The PDK used here is IHP SG13G2 with a modified .lib file: the timing, capacitance and power values were changed, while the .lef, .gds and wire RC files are unchanged. All results below are for the modified .lib, and differ from what the original PDK gives.

<file path="config.mk">
export PLATFORM = ihp-sg13g2
export DESIGN_NAME = mem_arbiter
export DESIGN_NICKNAME = d
export VERILOG_FILES = /design/src/rtl/mem_arb_pkg.sv /design/src/rtl/mem_arbiter_fair_pick.sv /design/src/rtl/mem_arbiter.sv
export SDC_FILE = /design/constraint.sdc
export NUM_CORES = 1
export LEC_CHECK = 0
export BUFFER_PORTS_ARGS = -buffer_cell sg13g2_buf_2
export CAP_MARGIN = 40
export CELL_PAD_IN_SITES_DETAIL_PLACEMENT = 1
export CELL_PAD_IN_SITES_GLOBAL_PLACEMENT = 1
export CORE_ASPECT_RATIO = 2
export CORE_MARGIN = 25
export CORE_UTILIZATION = 39
export CTS_CLUSTER_DIAMETER = 30
export DETAILED_ROUTE_END_ITERATION = 10
export LIB_FILES = /design/modified/sg13g2_stdcell_typ_1p20V_25C.lib
export PLACE_DENSITY_LB_ADDON = 0.3
export SLEW_MARGIN = 20
export SYNTH_ARGS = -nofsm -noshare
export SYNTH_HDL_FRONTEND = slang
export SYNTH_SLANG_ARGS = --single-unit
</file>
<file path="constraint.sdc">
create_clock -name clk -period 6.4 [get_ports clk]
set_input_delay 0.96 -clock clk [delete_from_list [all_inputs] [get_ports clk]]
set_output_delay 0.96 -clock clk [all_outputs]
set_load 0.01 [all_outputs]
</file>
<file path="src/rtl/mem_arb_pkg.sv">
// Shared encodings for the instruction/data memory arbiter.
package mem_arb_pkg;

  typedef enum logic [1:0] {
    IDLE = 2'd0,
    ACC  = 2'd1,
    RSP  = 2'd2,
    DONE = 2'd3
  } state_e;

  typedef enum logic {
    OWN_IF = 1'b0,
    OWN_D  = 1'b1
  } owner_e;

endpackage

</file>
<file path="src/rtl/mem_arbiter_fair_pick.sv">
// Winner selection between fetch and data requests, with the data-streak
// counter that forces a fetch grant after STARVE_MAX contended data grants.
module arb_fair_pick #(
  parameter int STARVE_MAX = 4
) (
  input  logic clk,
  input  logic rst,
  input  logic if_req,
  input  logic d_req,
  input  logic grant,
  output logic pick_d
);

  localparam int SW = $clog2(STARVE_MAX + 1);
  localparam logic [SW-1:0] SMAX = SW'(STARVE_MAX);

  logic [SW-1:0] streak_r;
  logic [SW-1:0] streak_next_s;

  // Data wins unless fetch is also waiting and the streak has hit its limit.
  always_comb begin
    pick_d = 1'b0;
    if (d_req && !(if_req && (streak_r == SMAX))) begin
      pick_d = 1'b1;
    end else begin
      pick_d = 1'b0;
    end
  end

  // Streak only moves when a grant is actually made.
  always_comb begin
    streak_next_s = streak_r;
    if (grant) begin
      if (!pick_d) begin
        streak_next_s = '0;
      end else if (if_req && (streak_r != SMAX)) begin
        streak_next_s = streak_r + {{(SW-1){1'b0}}, 1'b1};
      end else begin
        streak_next_s = streak_r;
      end
    end else begin
      streak_next_s = streak_r;
    end
  end

  // Streak register.
  always_ff @(posedge clk or posedge rst) begin
    if (rst) begin
      streak_r <= '0;
    end else begin
      streak_r <= streak_next_s;
    end
  end

endmodule

</file>
<file path="src/rtl/mem_arbiter.sv">
// Arbitrates one single-port synchronous-read memory between the fetch and
// load/store ports using a fixed four-phase access sequence.
module mem_arbiter
  import mem_arb_pkg::*;
#(
  parameter int STARVE_MAX = 4,
  parameter int AW         = 32,
  parameter int DW         = 32
) (
  input  logic          clk,
  input  logic          rst,
  input  logic          if_req,
  input  logic [AW-1:0] if_addr,
  output logic [DW-1:0] if_rdata,
  output logic          if_ack,
  input  logic          d_req,
  input  logic [3:0]    d_we,
  input  logic [AW-1:0] d_addr,
  input  logic [DW-1:0] d_wdata,
  output logic [DW-1:0] d_rdata,
  output logic          d_ack,
  output logic          mem_en,
  output logic [3:0]    mem_we,
  output logic [AW-1:0] mem_addr,
  output logic [DW-1:0] mem_wdata,
  input  logic [DW-1:0] mem_rdata
);

  state_e state_r;
  state_e state_next_s;
  owner_e owner_r;
  logic   wr_r;
  logic   grant_s;
  logic   pick_d_s;

  assign grant_s = (state_r == IDLE) && (if_req || d_req);

  arb_fair_pick #(.STARVE_MAX(STARVE_MAX)) u_pick (
    .clk    (clk),
    .rst    (rst),
    .if_req (if_req),
    .d_req  (d_req),
    .grant  (grant_s),
    .pick_d (pick_d_s)
  );

  // Next-state logic; requests are only looked at in IDLE.
  always_comb begin
    state_next_s = state_r;
    case (state_r)
      IDLE: begin
        if (grant_s) begin
          state_next_s = ACC;
        end else begin
          state_next_s = IDLE;
        end
      end
      ACC:     state_next_s = RSP;
      RSP:     state_next_s = DONE;
      DONE:    state_next_s = IDLE;
      default: state_next_s = IDLE;
    endcase
  end

  // State register.
  always_ff @(posedge clk or posedge rst) begin
    if (rst) begin
      state_r <= IDLE;
    end else begin
      state_r <= state_next_s;
    end
  end

  // Datapath: memory strobes, captured read data and ack pulses.
  always_ff @(posedge clk or posedge rst) begin
    if (rst) begin
      owner_r   <= OWN_IF;
      wr_r      <= 1'b0;
      mem_en    <= 1'b0;
      mem_we    <= 4'b0000;
      mem_addr  <= {AW{1'b0}};
      mem_wdata <= {DW{1'b0}};
      if_rdata  <= {DW{1'b0}};
      d_rdata   <= {DW{1'b0}};
      if_ack    <= 1'b0;
      d_ack     <= 1'b0;
    end else begin
      case (state_r)
        IDLE: begin
          if (grant_s) begin
            mem_en <= 1'b1;
            if (pick_d_s) begin
              owner_r   <= OWN_D;
              mem_we    <= d_we;
              mem_addr  <= d_addr;
              mem_wdata <= d_wdata;
              wr_r      <= |d_we;
            end else begin
              owner_r  <= OWN_IF;
              mem_we   <= 4'b0000;
              mem_addr <= if_addr;
              wr_r     <= 1'b0;
            end
          end
        end
        ACC: begin
          mem_en <= 1'b0;
          mem_we <= 4'b0000;
        end
        RSP: begin
          // Memory data is valid now; only reads update the owner's rdata.
          if (owner_r == OWN_D) begin
            d_ack <= 1'b1;
            if (!wr_r) begin
              d_rdata <= mem_rdata;
            end
          end else begin
            if_ack <= 1'b1;
            if (!wr_r) begin
              if_rdata <= mem_rdata;
            end
          end
        end
        DONE: begin
          if_ack <= 1'b0;
          d_ack  <= 1'b0;
        end
        default: begin
          mem_en <= 1'b0;
          mem_we <= 4'b0000;
        end
      endcase
    end
  end

endmodule

</file>
<file path="ihp-sg13g2_excerpts/config.mk">
# Excerpt of ihp-sg13g2/config.mk
# The design's config.mk overrides what is set with ?=.
export DONT_USE_CELLS += \
sg13g2_lgcp_1 \
sg13g2_sighold \
sg13g2_slgcp_1 \
sg13g2_dfrbp_2
export MIN_ROUTING_LAYER    ?= Metal2
export MAX_ROUTING_LAYER    ?= Metal5
</file>
<file path="ihp-sg13g2_excerpts/tech.lef">
# Excerpt of ihp-sg13g2/lef/sg13g2_tech.lef
LAYER Metal1
  TYPE ROUTING ;
  DIRECTION HORIZONTAL ;
  PITCH 0.42 ;
  WIDTH 0.16 ;
END Metal1
LAYER Metal2
  TYPE ROUTING ;
  DIRECTION VERTICAL ;
  PITCH 0.48 ;
  WIDTH 0.20 ;
END Metal2
LAYER Metal3
  TYPE ROUTING ;
  DIRECTION HORIZONTAL ;
  PITCH 0.42 ;
  WIDTH 0.20 ;
END Metal3
LAYER Metal4
  TYPE ROUTING ;
  DIRECTION VERTICAL ;
  PITCH 0.48 ;
  WIDTH 0.20 ;
END Metal4
LAYER Metal5
  TYPE ROUTING ;
  DIRECTION HORIZONTAL ;
  PITCH 0.42 ;
  WIDTH 0.20 ;
END Metal5
# Excerpt of ihp-sg13g2/lef/sg13g2_stdcell.lef
SITE CoreSite
  CLASS CORE ;
  SIZE 0.48 BY 3.78 ;
END CoreSite
</file>
<file path="ihp-sg13g2_excerpts/setRC.tcl">
# Excerpt of ihp-sg13g2/setRC.tcl
# kohm/um and pF/um, for estimates until the routed wires are extracted.
set_layer_rc -layer Metal2 -resistance 2.53519E-03 -capacitance 1.69121E-04
set_layer_rc -layer Metal3 -resistance 1.54329E-03 -capacitance 1.82832E-04
set_layer_rc -layer Metal4 -resistance 6.31424E-04 -capacitance 1.66454E-04
set_layer_rc -layer Metal5 -resistance 6.84051E-04 -capacitance 8.57431E-05
set_wire_rc -signal -resistance 2.07259E-03 -capacitance 1.73072E-04
set_wire_rc -clock -resistance 2.48603E-03 -capacitance 1.44812E-04
</file>
<file path="ihp-sg13g2_excerpts/modified/cells.lib">
/* modified .lib (not the original values) */
/* Excerpt of the modified library that the flow read. Cells: for some kinds of gate, the type with
   the most instances after synthesis (run 1). Some cells of the worst setup path after synthesis
   (run 1) are included. Delay tables are given for some arcs of that path, cut to the rows and
   columns near its slews and loads. Where several tables fit an arc's edges, the slowest sets its
   delay; tables that set no delay on this path are left out. The other tables are samples, cut to
   their first index points. Everything else is left out. */
/* /design/modified/sg13g2_stdcell_typ_1p20V_25C.lib (modified) */
library (sg13g2_stdcell_typ_1p20V_25C) {
  delay_model : table_lookup;
  capacitive_load_unit (1,pf);
  leakage_power_unit : "1pW";
  time_unit : "1ns";
  voltage_unit : "1V";
  nom_voltage : 1.2;
  power_lut_template (POWER_7x7ds1) {
    variable_1 : input_transition_time;
    variable_2 : total_output_net_capacitance;
  }
  lu_table_template (TIMING_DELAY_7x7ds1) {
    variable_1 : input_net_transition;
    variable_2 : total_output_net_capacitance;
  }
  power_lut_template (passive_POWER_7x1ds1) {
    variable_1 : input_transition_time;
  }
  cell (sg13g2_a21oi_1) {
    area : 9.072;
    cell_leakage_power : 93.8711;
    pin (Y) {
      direction : "output";
      function : "!((A1*A2)+B1)";
      internal_power () {
        related_pin : "B1";
        rise_power (POWER_7x7ds1) {
          index_1 ("0.0186, 0.0966, 0.174");
          index_2 ("0.001, 0.0234, 0.039");
          values ( \
            "0.00141106, 0.0016926, 0.00166662", \
            "0.00137366, 0.00153601, 0.00156623", \
            "0.00147055, 0.00148784, 0.00152528" \
          );
        }
      }
    }
    pin (A1) {
      direction : "input";
      capacitance : 0.00400851;
      rise_capacitance : 0.00397127;
      fall_capacitance : 0.00404575;
    }
    pin (A2) {
      direction : "input";
      capacitance : 0.00405582;
      rise_capacitance : 0.00411744;
      fall_capacitance : 0.0039942;
    }
    pin (B1) {
      direction : "input";
      capacitance : 0.00382813;
      rise_capacitance : 0.0039219;
      fall_capacitance : 0.00373436;
    }
  }
  cell (sg13g2_a21oi_2) {
    area : 14.5152;
    pin (Y) {
      direction : "output";
      function : "!((A1*A2)+B1)";
      timing () {
        related_pin : "A2";
        timing_sense : negative_unate;
        timing_type : combinational;
        cell_fall (TIMING_DELAY_7x7ds1) {
          index_1 ("0.0186, 0.0966");
          index_2 ("0.001, 0.0468, 0.078");
          values ( \
            "0.0545716, 0.184819, 0.270767", \
            "0.0920587, 0.234918, 0.321548" \
          );
        }
      }
    }
    pin (A1) {
      direction : "input";
      capacitance : 0.00773134;
      rise_capacitance : 0.00765829;
      fall_capacitance : 0.00780439;
    }
    pin (A2) {
      direction : "input";
      capacitance : 0.00808677;
      rise_capacitance : 0.00820791;
      fall_capacitance : 0.00796564;
    }
    pin (B1) {
      direction : "input";
      capacitance : 0.00750135;
      rise_capacitance : 0.00768959;
      fall_capacitance : 0.00731308;
    }
  }
  cell (sg13g2_buf_16) {
    area : 45.36;
    pin (X) {
      direction : "output";
      function : "A";
      timing () {
        related_pin : "A";
        timing_sense : positive_unate;
        timing_type : combinational;
        cell_rise (TIMING_DELAY_7x7ds1) {
          index_1 ("0.0186, 0.0966");
          index_2 ("0.001, 0.3744");
          values ( \
            "0.0783574, 0.181919", \
            "0.131054, 0.236286" \
          );
        }
      }
    }
    pin (A) {
      direction : "input";
      capacitance : 0.0213124;
      rise_capacitance : 0.0216697;
      fall_capacitance : 0.020955;
    }
  }
  cell (sg13g2_buf_4) {
    area : 14.5152;
    cell_leakage_power : 165.303;
    pin (X) {
      direction : "output";
      function : "A";
    }
    pin (A) {
      direction : "input";
      capacitance : 0.00462769;
      rise_capacitance : 0.004824;
      fall_capacitance : 0.00443139;
    }
  }
  cell (sg13g2_buf_8) {
    area : 23.5872;
    pin (X) {
      direction : "output";
      function : "A";
      timing () {
        related_pin : "A";
        timing_sense : positive_unate;
        timing_type : combinational;
        cell_rise (TIMING_DELAY_7x7ds1) {
          index_1 ("0.0186, 0.0966, 0.174");
          index_2 ("0.001, 0.1872");
          values ( \
            "0.0782186, 0.180195", \
            "0.13115, 0.234773", \
            "0.165586, 0.271958" \
          );
        }
      }
    }
    pin (A) {
      direction : "input";
      capacitance : 0.0107072;
      rise_capacitance : 0.0108861;
      fall_capacitance : 0.0105284;
    }
  }
  cell (sg13g2_dfrbpq_1) {
    area : 48.9888;
    cell_leakage_power : 245.048;
    pin (Q) {
      direction : "output";
      function : "IQ";
      timing () {
        related_pin : "CLK";
        timing_sense : non_unate;
        timing_type : rising_edge;
        cell_rise (TIMING_DELAY_7x7ds1) {
          index_1 ("0.0186, 0.0966");
          index_2 ("0.001, 0.0234, 0.039");
          values ( \
            "0.215711, 0.305747, 0.365523", \
            "0.267559, 0.358389, 0.418325" \
          );
        }
      }
    }
    pin (CLK) {
      direction : "input";
      capacitance : 0.00332362;
      rise_capacitance : 0.00356322;
      fall_capacitance : 0.00304408;
      internal_power () {
        rise_power (passive_POWER_7x1ds1) {
          index_1 ("0.0186, 0.0966");
          values ( \
            "0.00574434, 0.00554346" \
          );
        }
      }
    }
    pin (D) {
      direction : "input";
      capacitance : 0.00170354;
      rise_capacitance : 0.00169144;
      fall_capacitance : 0.00171566;
    }
    pin (RESET_B) {
      direction : "input";
      capacitance : 0.00610399;
      rise_capacitance : 0.00611591;
      fall_capacitance : 0.00609406;
    }
    ff (IQ,IQN) {
      clear : "RESET_B'";
      clocked_on : "CLK";
      next_state : "D";
    }
  }
  cell (sg13g2_inv_1) {
    area : 5.4432;
    cell_leakage_power : 52.9227;
    pin (Y) {
      direction : "output";
      function : "!(A)";
      timing () {
        related_pin : "A";
        timing_sense : negative_unate;
        timing_type : combinational;
        cell_rise (TIMING_DELAY_7x7ds1) {
          index_1 ("0.0186, 0.0966");
          index_2 ("0.001, 0.0234, 0.039");
          values ( \
            "0.0271454, 0.112064, 0.169141", \
            "0.0525801, 0.16814, 0.227491" \
          );
        }
      }
    }
    pin (A) {
      direction : "input";
      capacitance : 0.00364166;
      rise_capacitance : 0.00370738;
      fall_capacitance : 0.00357595;
    }
  }
  cell (sg13g2_mux2_1) {
    area : 18.144;
    cell_leakage_power : 142.877;
    pin (X) {
      direction : "output";
      function : "(!S*A0)+(S*A1)";
      timing () {
        related_pin : "S";
        timing_sense : negative_unate;
        timing_type : combinational;
        when : "(A0 * !A1)";
        cell_fall (TIMING_DELAY_7x7ds1) {
          index_1 ("0.0186, 0.0966");
          index_2 ("0.001, 0.0234");
          values ( \
            "0.152468, 0.225152", \
            "0.189191, 0.261797" \
          );
        }
      }
      internal_power () {
        related_pin : "S";
        rise_power (POWER_7x7ds1) {
          index_1 ("0.0186, 0.0966");
          index_2 ("0.001, 0.0234, 0.039");
          values ( \
            "0.00517376, 0.0053907, 0.00540638", \
            "0.0051217, 0.00532764, 0.00536092" \
          );
        }
      }
    }
    pin (A0) {
      direction : "input";
      capacitance : 0.00342008;
      rise_capacitance : 0.0034723;
      fall_capacitance : 0.00336784;
    }
    pin (A1) {
      direction : "input";
      capacitance : 0.00354807;
      rise_capacitance : 0.00360009;
      fall_capacitance : 0.00349605;
    }
    pin (S) {
      direction : "input";
      capacitance : 0.00621188;
      rise_capacitance : 0.00626881;
      fall_capacitance : 0.00615496;
    }
  }
  cell (sg13g2_nand2_1) {
    area : 7.2576;
    cell_leakage_power : 45.4975;
    pin (Y) {
      direction : "output";
      function : "!(A*B)";
    }
    pin (A) {
      direction : "input";
      capacitance : 0.00268391;
      rise_capacitance : 0.00272271;
      fall_capacitance : 0.00264512;
    }
    pin (B) {
      direction : "input";
      capacitance : 0.00276965;
      rise_capacitance : 0.00287931;
      fall_capacitance : 0.00265999;
    }
  }
  cell (sg13g2_nand2_2) {
    area : 10.8864;
    pin (Y) {
      direction : "output";
      function : "!(A*B)";
      timing () {
        related_pin : "A";
        timing_sense : negative_unate;
        timing_type : combinational;
        cell_rise (TIMING_DELAY_7x7ds1) {
          index_1 ("0.0186, 0.0966, 0.174");
          index_2 ("0.001, 0.0468");
          values ( \
            "0.0284183, 0.120503", \
            "0.0541709, 0.179799", \
            "0.0666141, 0.226519" \
          );
        }
      }
    }
    pin (A) {
      direction : "input";
      capacitance : 0.00520021;
      rise_capacitance : 0.00528632;
      fall_capacitance : 0.0051141;
    }
    pin (B) {
      direction : "input";
      capacitance : 0.00531321;
      rise_capacitance : 0.00553565;
      fall_capacitance : 0.00509077;
    }
  }
  cell (sg13g2_nor2b_2) {
    area : 12.7008;
    pin (Y) {
      direction : "output";
      function : "!(A+!B_N)";
      timing () {
        related_pin : "B_N";
        timing_sense : positive_unate;
        timing_type : combinational;
        cell_rise (TIMING_DELAY_7x7ds1) {
          index_1 ("0.0186, 0.0966");
          index_2 ("0.001, 0.0468");
          values ( \
            "0.0746294, 0.203283", \
            "0.110755, 0.239521" \
          );
        }
      }
    }
    pin (A) {
      direction : "input";
      capacitance : 0.00680598;
      rise_capacitance : 0.00699358;
      fall_capacitance : 0.0066184;
    }
    pin (B_N) {
      direction : "input";
      capacitance : 0.00321656;
      rise_capacitance : 0.00327002;
      fall_capacitance : 0.0031631;
    }
  }
  cell (sg13g2_nor3_2) {
    area : 16.3296;
    cell_leakage_power : 115.14;
    pin (Y) {
      direction : "output";
      function : "!(A+B+C)";
    }
    pin (A) {
      direction : "input";
      capacitance : 0.00691163;
      rise_capacitance : 0.00683269;
      fall_capacitance : 0.00699056;
    }
    pin (B) {
      direction : "input";
      capacitance : 0.00690216;
      rise_capacitance : 0.00690018;
      fall_capacitance : 0.00690413;
    }
    pin (C) {
      direction : "input";
      capacitance : 0.00668622;
      rise_capacitance : 0.00689178;
      fall_capacitance : 0.00648065;
    }
  }
  cell (sg13g2_o21ai_1) {
    area : 9.072;
    cell_leakage_power : 130.439;
    pin (Y) {
      direction : "output";
      function : "!((A1+A2)*B1)";
      timing () {
        related_pin : "A1";
        timing_sense : negative_unate;
        timing_type : combinational;
        cell_rise (TIMING_DELAY_7x7ds1) {
          index_1 ("0.0186, 0.0966");
          index_2 ("0.001, 0.0234");
          values ( \
            "0.0735256, 0.24599", \
            "0.104883, 0.281635" \
          );
        }
      }
    }
    pin (A1) {
      direction : "input";
      capacitance : 0.00357384;
      rise_capacitance : 0.00367203;
      fall_capacitance : 0.00347566;
    }
    pin (A2) {
      direction : "input";
      capacitance : 0.00354104;
      rise_capacitance : 0.00373919;
      fall_capacitance : 0.00334288;
    }
    pin (B1) {
      direction : "input";
      capacitance : 0.00340221;
      rise_capacitance : 0.0034976;
      fall_capacitance : 0.00330682;
    }
  }
}
</file>
(results with the modified .lib)
Yosys cells after proc, flatten, opt, wreduce, memory -nomap -nowiden
Index checks and enable logic that the tools add are counted.
{ "classes": {"n_bitwise": 2, "n_eq_ne": 9, "n_mul": 0, "reduce_logical": 18, "shifts": 0, "order_cmp": 0, "div": 0, "muxes": 17, "add_sub_neg": 1} }
{ "ops": {"columns": ["op", "count"], "rows": [
  ["two-way mux 32 bit", 1],
  ["AND reduction 2 bit", 5],
  ["AND reduction 3 bit", 3],
  ["two-way mux 4 bit", 2],
  ["inequality test 2 bit (second input constant)", 4],
  ["case mux 2 bit (4 select lines)", 1],
  ["case mux 4 bit (2 select lines)", 1],
  ["two-way mux 1 bit", 7],
  ["two-way mux 3 bit", 2],
  ["case mux 1 bit (2 select lines)", 3],
  ["equality test 2 bit (second input constant)", 2],
  ["logical AND 1 bit", 4],
  ["nonzero test 2 bit", 2],
  ["OR reduction 4 bit", 1],
  ["adder 3 x 1 -> 3 bit (second input constant)", 1],
  ["equality test 3 bit (second input constant)", 1],
  ["inequality test 3 bit (second input constant)", 1],
  ["equality test 2 x 1 -> 1 bit (second input constant)", 1],
  ["logical NOT 2 bit", 1],
  ["NOT 1 bit", 2],
  ["logical NOT 1 bit", 1],
  ["logical OR 1 bit", 1]
]} }
{ "word_totals": {"output_inout_bits": 135, "mem_bits_ro": 0, "latch_bits": 0, "memories": 0, "reg_bits": 142, "ram_bits": 0} }

Logic depth before layout (Yosys ltp)
Gate-level depths: netlist (run 1).
{ "logic_depth": {"depth_word": 8, "ltp_mapped": 7, "ltp_nobuf": 4} }

Modules after synthesis
Synthesis (run 1) repeated with hierarchy kept, for this count alone.
{ "hier_totals": {"cells_unflattened": 377, "hier_area_um2": 10846.4} }
{ "by_module_without_submodules": {"columns": ["module", "area_per_inst_um2", "n_inst", "cells_each"], "rows": [
  ["mem_arbiter", 10487.2, 1, 351],
  ["arb_fair_pick", 359.2, 1, 26]
]} }

Worst setup path before layout (run 1)
No wires, ideal clock.
{ "synth_path": {"path_type": "input-to-reg", "startpoint": "input port if_req", "endpoint": "register mem_wdata[0]", "arrival_time_ps": 1836, "path_slack_ps": 4394, "setup_time_ps": 170, "path_stages": 7, "path_buffers": 3, "path_cell_list": "nor2b_2 > a21oi_2 > buf_8 > nand2_2 > buf_8 > buf_16 > mux2_1"} }
{ "synth_via": {"elab_chain_cells": 5} }
{ "synth_lines": {"columns": ["item", "line_no", "text"], "rows": [
  ["start: declaration", "mem_arbiter.sv:12", "input logic if_req,"],
  ["logical AND 1 bit", "mem_arbiter_fair_pick.sv:23", "if (d_req && !(if_req && (streak_r == SMAX))) begin"],
  ["logical NOT 1 bit", "mem_arbiter_fair_pick.sv:23", null],
  ["logical AND 1 bit", "mem_arbiter_fair_pick.sv:23", null],
  ["two-way mux 1 bit", "mem_arbiter_fair_pick.sv:23", null],
  ["AND reduction 3 bit (no source line) *", null, null],
  ["end signal: assignment", "mem_arbiter.sv:82", "mem_wdata <= {DW{1'b0}};"],
  ["end signal: assignment", "mem_arbiter.sv:96", "mem_wdata <= d_wdata;"],
  ["end: declaration", "mem_arbiter.sv:25", "output logic [DW-1:0] mem_wdata,"]
]} }
Every way passes the cells marked *; elsewhere a longest branch is shown, timed or not.
A chain may end at the register's enable or synchronous reset.

The excerpt's cells in the synthesized netlist (run 1)
{ "synth_cell_usage": {"columns": ["cell", "count", "total_area_um2"], "rows": [
  ["dfrbpq_1", 142, 6956.4],
  ["mux2_1", 92, 1669.2],
  ["nand2_1", 42, 304.8],
  ["a21oi_1", 39, 353.8],
  ["inv_1", 37, 201.4],
  ["buf_4", 9, 130.6],
  ["buf_8", 8, 188.7],
  ["buf_16", 4, 181.4],
  ["o21ai_1", 3, 27.2],
  ["nor3_2", 2, 32.7],
  ["nor2b_2", 2, 25.4],
  ["a21oi_2", 1, 14.5],
  ["nand2_2", 1, 10.9],
  ["types not in the excerpt (14)", 66, 724.5],
  ["all cells", 448, 10821.6]
]} }

Worst setup path after synthesis (run 1), arc by arc
No wires, ideal clock.
{ "synth_launch": {"path_type": "input-to-reg", "port_arrival_ns": 0.9600} }
{ "synth_path_arcs": {"columns": ["cell", "arc", "edge_in_out", "input_transition_ns", "fanout", "load_pF", "cell_delay_ns", "t_out_ns"], "rows": [
  ["nor2b_2", "B_N -> Y", "rise -> rise", 0.0000, 2, 0.0120, 0.0969, 1.0569],
  ["a21oi_2", "A2 -> Y", "rise -> fall", 0.0774, 1, 0.0105, 0.1119, 1.1688],
  ["buf_8", "A -> X", "fall -> fall", 0.0783, 10, 0.0400, 0.1476, 1.3164],
  ["nand2_2", "A -> Y", "fall -> rise", 0.0451, 1, 0.0109, 0.0595, 1.3759],
  ["buf_8", "A -> X", "rise -> rise", 0.0581, 7, 0.0901, 0.1542, 1.5301],
  ["buf_16", "A -> X", "rise -> rise", 0.0821, 10, 0.0627, 0.1386, 1.6687],
  ["mux2_1", "S -> X", "rise -> fall", 0.0450, 1, 0.0017, 0.1672, 1.8359]
]} }
{ "synth_path_end": {"arrival_time_ns": 1.8359, "required_ns": 6.2296, "path_slack_ns": 4.3936} }

(results with the modified .lib)
==> results of run 1 <==
[sequential cells by signal, indices dropped and copies added, names as in the netlist, 2 cells and up]
| signal | flops |
|---|---|
| d_rdata | 32 |
| if_rdata | 32 |
| mem_addr | 32 |
| mem_wdata | 32 |
| mem_we | 4 |
| state_r | 2 |
| u_pick.streak_r | 3 |
[synth_stat cells]
cell,n
dfrbpq_1,142
mux2_1,92
nand2_1,42
a21oi_1,39
inv_1,37
a22oi_1,33
buf_4,9
buf_8,8
nand3_1,7
buf_2,6
a21o_1,4
buf_16,4
mux2_2,4
nand2b_1,3
o21ai_1,3
nand4_1,2
nor2b_2,2
nor3_2,2
a21oi_2,1
inv_2,1
nand2_2,1
nand2b_2,1
nor2_1,1
nor2_2,1
nor2b_1,1
nor3_1,1
nor4_1,1
[layout by cell type (no fill, tap or decap), types with 2 or more instances in the layout]
cell,count
nand2_1,42
nand4_1,2
buf_16,16
inv_1,51
mux2_1,92
a21oi_1,39
a22oi_1,33
o21ai_1,3
buf_2,270
a21o_1,4
nand2b_1,3
buf_1,55
nor2b_2,2
nand3_1,7
mux2_2,4
nor3_2,2
buf_8,33
dfrbpq_1,142
[worst max-delay path: stages]
cell	delay, ns
buf_2	0.08
inv_1	0.22
buf_1	0.31
buf_1	0.38
buf_1	0.40
buf_1	0.44
[path summary, 6_finish.rpt]
check / from / slack [ns] / depth (start not counted) / endpoint
max: rst / 3.88 / 6 / mem_addr[8]$_DFFE_PP0P_
min: mem_wdata[10]$_DFFE_PP0P_ / 0.42 / 1 / mem_wdata[10]$_DFFE_PP0P_
max reg2reg: u_pick.streak_r[0]$_DFFE_PP0P_ / 4.02 / 8 / mem_addr[7]$_DFFE_PP0P_
min reg2reg: mem_wdata[10]$_DFFE_PP0P_ / 0.42 / 1 / mem_wdata[10]$_DFFE_PP0P_
max in group clk: if_req / 3.89 / 9 / mem_addr[7]$_DFFE_PP0P_
min in group asynchronous: rst / 0.91 / 2 / if_rdata[8]$_DFFE_PP0P_
[layer usage]
metal | wire length (µm) | vias up
Metal1 | - | 2383
Metal2 | 14200 | 2311
Metal3 | 15800 | 30
Metal4 | 131 | 0
Metal5 | 0 | -
[final cells by class]
| class | instances | area [µm²] | share of cell area |
|---|---|---|---|
| Sequential cell | 142 | 6960 | 0.473 |
| Clock buffer | 49 | 1500 | 0.102 |
| Clock inverter | 14 | 76.2 | 0.00519 |
| Inverter | 38 | 209 | 0.0142 |
| Multi-Input combinational cell | 241 | 3100 | 0.211 |
| Timing Repair Buffer | 325 | 2850 | 0.194 |
[metrics by stage]
| stage | instance area (µm²) | std cells |
|---|---|---|
| after floorplan | 10800 | 448 |
| after global placement | 13100 | 746 |
| after detailed placement | 13100 | 746 |
| after CTS | 14700 | 809 |
| after global routing | 14700 | 809 |
| final | 14700 | 809 |
[power by group]
| part | total (mW) | switching, mW | internal (mW) |
|---|---|---|---|
| combinational | 0.893 | 0.519 | 0.374 |
| sequential | 1.13 | 0.193 | 0.939 |
| clock | 1.02 | 0.381 | 0.635 |
| total | 3.04 | 1.09 | 1.95 |
[cells by family after synthesis]
| kind of cell | share of synthesized area |
|---|---|
| compound gates | 0.0743 |
| buf+inv | 0.0706 |
| flops | 0.643 |
| mux | 0.162 |
| simple gates | 0.0506 |
==> results_dict.tcl, run 1 <==
set metrics [dict create \
    status "finished with violations" \
    violations "max-fanout violations" \
    use_metal4 0 \
    max_freq_mhz 397 \
    grt-busiest-layer "Metal2" \
    hold_path_class "reg -> reg" \
    dp_slack_ns 3.26 \
    hold_violations 0 \
    ctsHoldBuffers 0 \
    taps 0 \
    gp_congestion 0.622 \
    avgSynthCellArea_um2 24.2 \
    finalCritPeriodShare 0.394 \
    io_pins 271 \
    tns_ns 0 \
    grt-ovfl-total 0 \
    yosys_warnings 1 \
    cts_tree "done" \
    drive_gt1_frac 0.410 \
    synth_area_leader_cell "dfrbpq_1" \
    ys_seq_elements 142 \
    worst_pin_slew_ns 0.435 \
    yosysTopAreaCellShare 0.643 \
    antenna_found_initial 0 \
    synth_cell_types 27 \
    cts_buffers 49 \
    setup_viol 0 \
    fanout_violations 1 \
    cts_sinks 142 \
    start_util 0.401 \
    syn_nets 584 \
    fin_skew_ns 0.0136 \
    postCtsSetupBuffers 0 \
    netlist_area_um2 10800 \
    grt_use_total 0.0830 \
    p_leak_nw 458 \
    maxSlewViolCount 0 \
    use_metal2 0.185 \
    numPortBuffers 270 \
    drt_iter0_markers 146 \
    end_kind "asynchronous set/reset pin" \
    wirelength_um 30200 \
    dp_hpwl_um 24300 \
    core-area_um2 27000 \
    rsz0062_at_grt "no" \
    arrival_ns 2.80 \
    die_w_um 168 \
    first_pass_iters 4 \
    drv_cap 0 \
    final_util 0.544 \
    insertedDiodeCount 0 \
    worstPathRequired_ns 6.68 \
    maxSlewHeadroom 0.827 \
    syn_inst 448 \
    irDropWorstVdd_mv 3.45 \
    grt_pass1_wl_um 43200 \
    crit_fanout 8 \
    wl_per_cell_um 37.3 \
    power-per-cell-area_nw_per_um2 207 \
    area_delta_synth_final_pct 35.8 \
    finalCriticalPeriod_ns 2.52 \
    nets 933 \
    synth_area_leaders "dfrbpq_1, mux2_1, a22oi_1" \
    finalPower_mw 3.04 \
    grt_pass1_vias 5352 \
    criticalPathCategory "in -> async" \
    ys_seq_area_frac 0.643 \
    cts_htree_levels 5 \
    cts-root-buf "buf_8" \
    die_area_um2 47900 \
    cts_buffer_depth 3 \
    hold-worst-slack_ns 0.424 \
    cts_resized 0 \
    detail-route-antenna-nets 0 \
    clock_latency_ns 0.60 \
    num_rows 61 \
    path_clk_slew_ns 0.04 \
    die_h_um 286 \
    grt_max_degree 17 \
    startpoint_type "input port" \
    vias 4724 \
    fin_ws_ns 3.88 \
    drc 0 \
    fillerInstances 1703 \
    gr-usage-metal3 0.150 \
    routed_via_density 5.84 \
]
(Power assumes the default switching activity.)
==> inputs of run 2 (changes only) <==
==> constraint.sdc (replaced) <==
create_clock -name clk -period 2.51 [get_ports clk]
set_input_delay 0.3765 -clock clk [delete_from_list [all_inputs] [get_ports clk]]
set_output_delay 0.3765 -clock clk [all_outputs]
set_load 0.01 [all_outputs]
(results with the modified .lib)
==> results_dict.tcl, run 2 (synthesized netlist as in run 1, its figures left out) <==
set metrics [dict create \
    status "finished with violations" \
    violations "max-fanout violations" \
    whs_path_depth 3 \
    hold_path_class "in -> reg" \
    cts-root-buf "buf_8" \
    antenna_found_initial 0 \
    routed-wl-metal4_um 210 \
    use_metal2 0.207 \
    end_kind "register" \
    hold-worst-slack_ns 0.0303 \
    worstPathRequired_ns 2.92 \
    grt_pass1_vias 5513 \
    grt-ovfl-total 0 \
    fin_ws_ns 0.552 \
    drv_cap 0 \
    irDropWorstVdd_mv 13.5 \
    fin_skew_ns 0.00763 \
    num_rows 61 \
    layout_commonest_cell "buf_2" \
    startpoint "state_r[1]$_DFF_PP0_" \
    wl_per_cell_um 37.6 \
    final_util 0.576 \
    stdcell_count 864 \
    cts_buffers 49 \
    dp_slack_ns 0.567 \
    drive_gt1_frac 0.397 \
    wl_metal2_um 16500 \
    nets 988 \
    hold_end "mem_addr[18]$_DFFE_PP0P_" \
    drc 0 \
    setup_viol 0 \
    finalCriticalPeriod_ns 1.96 \
    first_pass_iters 4 \
    maxSlewHeadroom 0.795 \
    rr_worst_depth 6 \
    rsz0062_at_grt "no" \
    area_delta_synth_final_pct 43.7 \
    r2r_slack_ns 0.55 \
    power-per-cell-area_nw_per_um2 506 \
    use_metal4 0.000562 \
    place_inst 755 \
    taps 0 \
    gr-usage-metal3 0.149 \
    grt_use_total 0.0878 \
    routed_via_density 5.74 \
    die_h_um 286 \
    drt_iter0_markers 201 \
    crit_fanout 8 \
    reg2reg_from "state_r[1]$_DFF_PP0_" \
    hold_violations 0 \
    worst_pin_slew_ns 0.514 \
    min_from "if_addr[18]" \
    tns_ns 0 \
    numPortBuffers 270 \
    detail-route-antenna-nets 0 \
    vias 4959 \
    cts_buffer_depth 3 \
    fanout_violations 1 \
    cts_htree_levels 5 \
    grt-busiest-layer "Metal2" \
    maxSlewViolCount 0 \
    finalCritPeriodShare 0.780 \
    max_freq_mhz 511 \
    startpoint_type "register" \
    p_leak_nw 432 \
    path_clk_slew_ns 0.04 \
    gp_congestion 0.626 \
    start_util 0.401 \
    core-area_um2 27000 \
    final_cell_mix "buf_2, dfrbpq_1, mux2_1" \
    cts_sinks 142 \
    die_area_um2 47900 \
    insertedDiodeCount 0 \
    cts_tree "done" \
    dp_hpwl_um 24800 \
    wirelength_um 32500 \
    grt_max_degree 17 \
    r2r-end "mem_addr[15]$_DFFE_PP0P_" \
    die_w_um 168 \
    cts_resized 0 \
    postCtsSetupBuffers 0 \
    criticalPathCategory "reg -> reg" \
    arrival_ns 2.37 \
    grt_pass1_wl_um 45600 \
    clock_latency_ns 0.61 \
    wl_metal3_um 15800 \
    io_pins 271 \
]
==> run 2: changes by cell type in the layout (fill, tap and decap cells not counted), sizes merged <==
cell         delta
buf             +9
dlygate4sd3    +46
==> run 2: area by class of cell <==
type,count,area (µm²)
Fill cell,1656,11500
Sequential cell,142,6960
Timing Repair Buffer,380,3700
Multi-Input combinational cell,241,3100
Clock buffer,49,1500
Inverter,38,214
Clock inverter,14,76.2
==> run 2: how the worst max path moves through the flow <==
stage                                     endpoint  slack (ns)  cells past startpoint
after detailed placement  mem_addr[15]$_DFFE_PP0P_        0.57                      7
after CTS                 mem_addr[15]$_DFFE_PP0P_        0.57                      6
final                     mem_addr[15]$_DFFE_PP0P_        0.55                      6
after floorplan                  d_ack$_DFFE_PP0P_        0.78                      1
after global routing      mem_addr[15]$_DFFE_PP0P_        0.36                      6
after global placement    mem_addr[12]$_DFFE_PP0P_        0.60                      7
==> run 2: power breakdown <==
group          total, mW  switching, mW  internal [mW]
registers           2.89          0.498           2.39
logic               2.39           1.39           1.00
clock network       2.59          0.969           1.62
total               7.87           2.86           5.02
==> run 2: layer usage <==
layer   vias up  share of wire
Metal5        -              0
Metal4        0         0.0065
Metal3       44           0.49
Metal2     2422           0.51
Metal1     2493              -
==> run 2: through the flow <==
stage | area [µm²] | total power [mW]
2_1_floorplan | 10800 | 4.02
3_3_place_gp | 13200 | 5.10
3_5_place_dp | 13200 | 5.24
4_1_cts | 15300 | 7.90
5_1_grt | 15600 | 8.36
6_report | 15600 | 7.87
==> run 2: repair_timing <==
| item | CTS | global route |
|---|---|---|
| setup endpoints to repair | 0 | 0 |
| hold endpoints to repair | 28 | 24 |
| hold buffers | 28 | 18 |
==> run 2: critical path, stage by stage, from the launching register on <==
cell      delay, ns
dfrbpq_1       0.37
nor2_2         0.16
nand2b_1       0.35
buf_2          0.31
buf_1          0.27
a21oi_1        0.18
a22oi_1        0.12
==> inputs of run 3 (changes only) <==
--- a/config.mk
+++ b/config.mk
@@ -11,7 +11,7 @@
 export CELL_PAD_IN_SITES_GLOBAL_PLACEMENT = 1
 export CORE_ASPECT_RATIO = 2
 export CORE_MARGIN = 25
-export CORE_UTILIZATION = 39
+export CORE_UTILIZATION = 36
 export CTS_CLUSTER_DIAMETER = 30
 export DETAILED_ROUTE_END_ITERATION = 10
 export LIB_FILES = /design/modified/sg13g2_stdcell_typ_1p20V_25C.lib
==> constraint.sdc (replaced) <==
create_clock -name clk -period 1.78 [get_ports clk]
set_input_delay 0.267 -clock clk [delete_from_list [all_inputs] [get_ports clk]]
set_output_delay 0.267 -clock clk [all_outputs]
set_load 0.01 [all_outputs]
(results with the modified .lib)
==> results_dict.tcl, run 3 (synthesized netlist as in run 1, its figures left out) <==
set metrics [dict create \
    status "finished with violations" \
    violations "max-fanout violations" \
    detail-route-antenna-nets 0 \
    r2r-end "mem_addr[6]$_DFFE_PP0P_" \
    path_clk_slew_ns 0.04 \
    irDropWorstVdd_mv 9.75 \
    dp_hpwl_um 25800 \
    die_area_um2 51000 \
    seq_power_share 0.360 \
    startpoint "state_r[1]$_DFF_PP0_" \
    grt_use_total 0.0988 \
    worst_pin_slew_ns 0.386 \
    nets 1078 \
    taps 0 \
    die_w_um 173 \
    maxSlewHeadroom 0.846 \
    drv_cap 0 \
    finalCritPeriodShare 0.948 \
    numPortBuffers 270 \
    routed_via_density 5.87 \
    finalCriticalPeriod_ns 1.69 \
    worstPathRequired_ns 2.18 \
    core-area_um2 29500 \
    fanout_violations 1 \
    hold_path_class "in -> reg" \
    path_depth 6 \
    grt_max_degree 17 \
    endpoint "mem_addr[6]$_DFFE_PP0P_" \
    cts_sinks 142 \
    max_freq_mhz 592 \
    drt_iter0_markers 312 \
    reg2reg_from "state_r[1]$_DFF_PP0_" \
    crit_fanout 7 \
    grt-ovfl-total 0 \
    rr_worst_depth 6 \
    io_pins 271 \
    rsz0062_at_grt "no" \
    crit_path_max_incr_delay_ns 0.37 \
    p_sw_mw 4.25 \
    fin_ws_ns 0.0921 \
    power-per-cell-area_nw_per_um2 670 \
    vias 5597 \
    drive_gt1_frac 0.383 \
    gp_congestion 0.615 \
    antenna_found_initial 0 \
    r2r_slack_ns 0.09 \
    wl_per_cell_um 39.9 \
    hold_violations 0 \
    cp_top_family "buffers and inverters" \
    end_kind "register" \
    area_delta_synth_final_pct 58.1 \
    clock_latency_ns 0.62 \
    cp_num_buf_inv 2 \
    maxSlewViolCount 0 \
    cts_tree "done" \
    drc 0 \
    criticalPathCategory "reg -> reg" \
    p_sw_frac 0.371 \
    cts_buffers 49 \
    postCtsSetupBuffers 0 \
    startpoint_type "register" \
    clkPwrFrac 0.319 \
    num_rows 64 \
    start_util 0.367 \
    grt_pass1_wl_um 54100 \
    first_pass_iters 4 \
    comb_power_share 0.320 \
    cts-root-buf "buf_8" \
    p_leak_nw 477 \
    arrival_ns 2.09 \
    cpMaxStageDelayCell "dfrbpq_1" \
    cts_buffer_depth 3 \
    fin_skew_ns 0.0305 \
    die_h_um 295 \
    grt_pass1_vias 6138 \
    crit_chain "nor2_2 -> nand2b_2 -> buf_4 -> buf_1 -> a21oi_1 -> a22oi_1" \
    layout_commonest_cell "buf_2" \
    wirelength_um 38100 \
    tns_ns 0 \
    final_cell_mix "buf_2, dfrbpq_1, dlygate4sd3_1" \
    setup_viol 0 \
    insertedDiodeCount 0 \
    p_int_mw 7.21 \
    cts_htree_levels 5 \
    dp_slack_ns 0.0831 \
]
run 3: layout make-up:
cell class | instances | area [µm²]
clock buffer | 49 | 1500
clock inverter | 14 | 76.2
fill | 1770 | 12400
inverter | 38 | 214
multi-input combinational | 241 | 3120
sequential | 142 | 6960
timing repair buffer | 470 | 5250
run 3: routing by layer:
layer | global-route usage | routed length (µm) | up-vias
Metal1 | - | - | 2681
Metal2 | 0.244 | 19700 | 2770
Metal3 | 0.155 | 17200 | 146
Metal4 | 0.00342 | 1220 | 0
Metal5 | 0 | 0 | -
run 3: power by group through the flow:
| stage | clock (mW) | combinational, mW | sequential, mW |
|---|---|---|---|
| global route | 3.88 | 4.00 | 4.25 |
| floorplan | 0 | 1.49 | 4.19 |
| detailed placement | 0 | 3.40 | 4.08 |
| CTS | 3.68 | 3.56 | 4.09 |
| finish | 3.66 | 3.67 | 4.13 |
| global placement | 0 | 3.27 | 4.06 |
run 3: how the worst min path moves through the flow:
stage	start	endpoint	slack [ns]	cells after the start
global placement	if_rdata[13]$_DFFE_PP0P_	if_rdata[13]$_DFFE_PP0P_	0.41	1
global route	if_req	u_pick.streak_r[2]$_DFFE_PP0P_	0.02	3
CTS	d_addr[22]	mem_addr[22]$_DFFE_PP0P_	0.0004	3
detailed placement	mem_wdata[18]$_DFFE_PP0P_	mem_wdata[18]$_DFFE_PP0P_	0.41	1
floorplan	d_we[0]	mem_we[0]$_DFFE_PP0P_	0.41	2
finish	d_addr[14]	mem_addr[14]$_DFFE_PP0P_	0.03	3
run 3: worst register-to-register path, stage delays in order, from the launching register on:
cell and delay (ns):
dfrbpq_1 0.37, nor2_2 0.18, nand2b_2 0.14, buf_4 0.18, buf_1 0.24, a21oi_1 0.25
a22oi_1 0.15
run 3: stage by stage:
| step | total power [mW] | area (µm²) | std cells | hold slack, ns | util |
|---|---|---|---|---|---|
| final | 11.5 | 17100 | 954 | 0.0261 | 0.580 |
| after global routing | 12.1 | 17100 | 954 | 0.0243 | 0.580 |
| after CTS | 11.3 | 17100 | 953 | 0.000377 | 0.579 |
| after detailed placement | 7.48 | 13400 | 761 | 0.411 | 0.454 |
| after global placement | 7.33 | 13400 | 760 | 0.409 | 0.453 |
| after floorplan | 5.68 | 10800 | 448 | 0.411 | - |
run 3: repair_timing:
action | CTS | global route
setup endpoints to repair | 0 | 25
gates resized for setup | 0 | 9
hold buffers | 129 | 1
hold endpoints to repair | 134 | 1
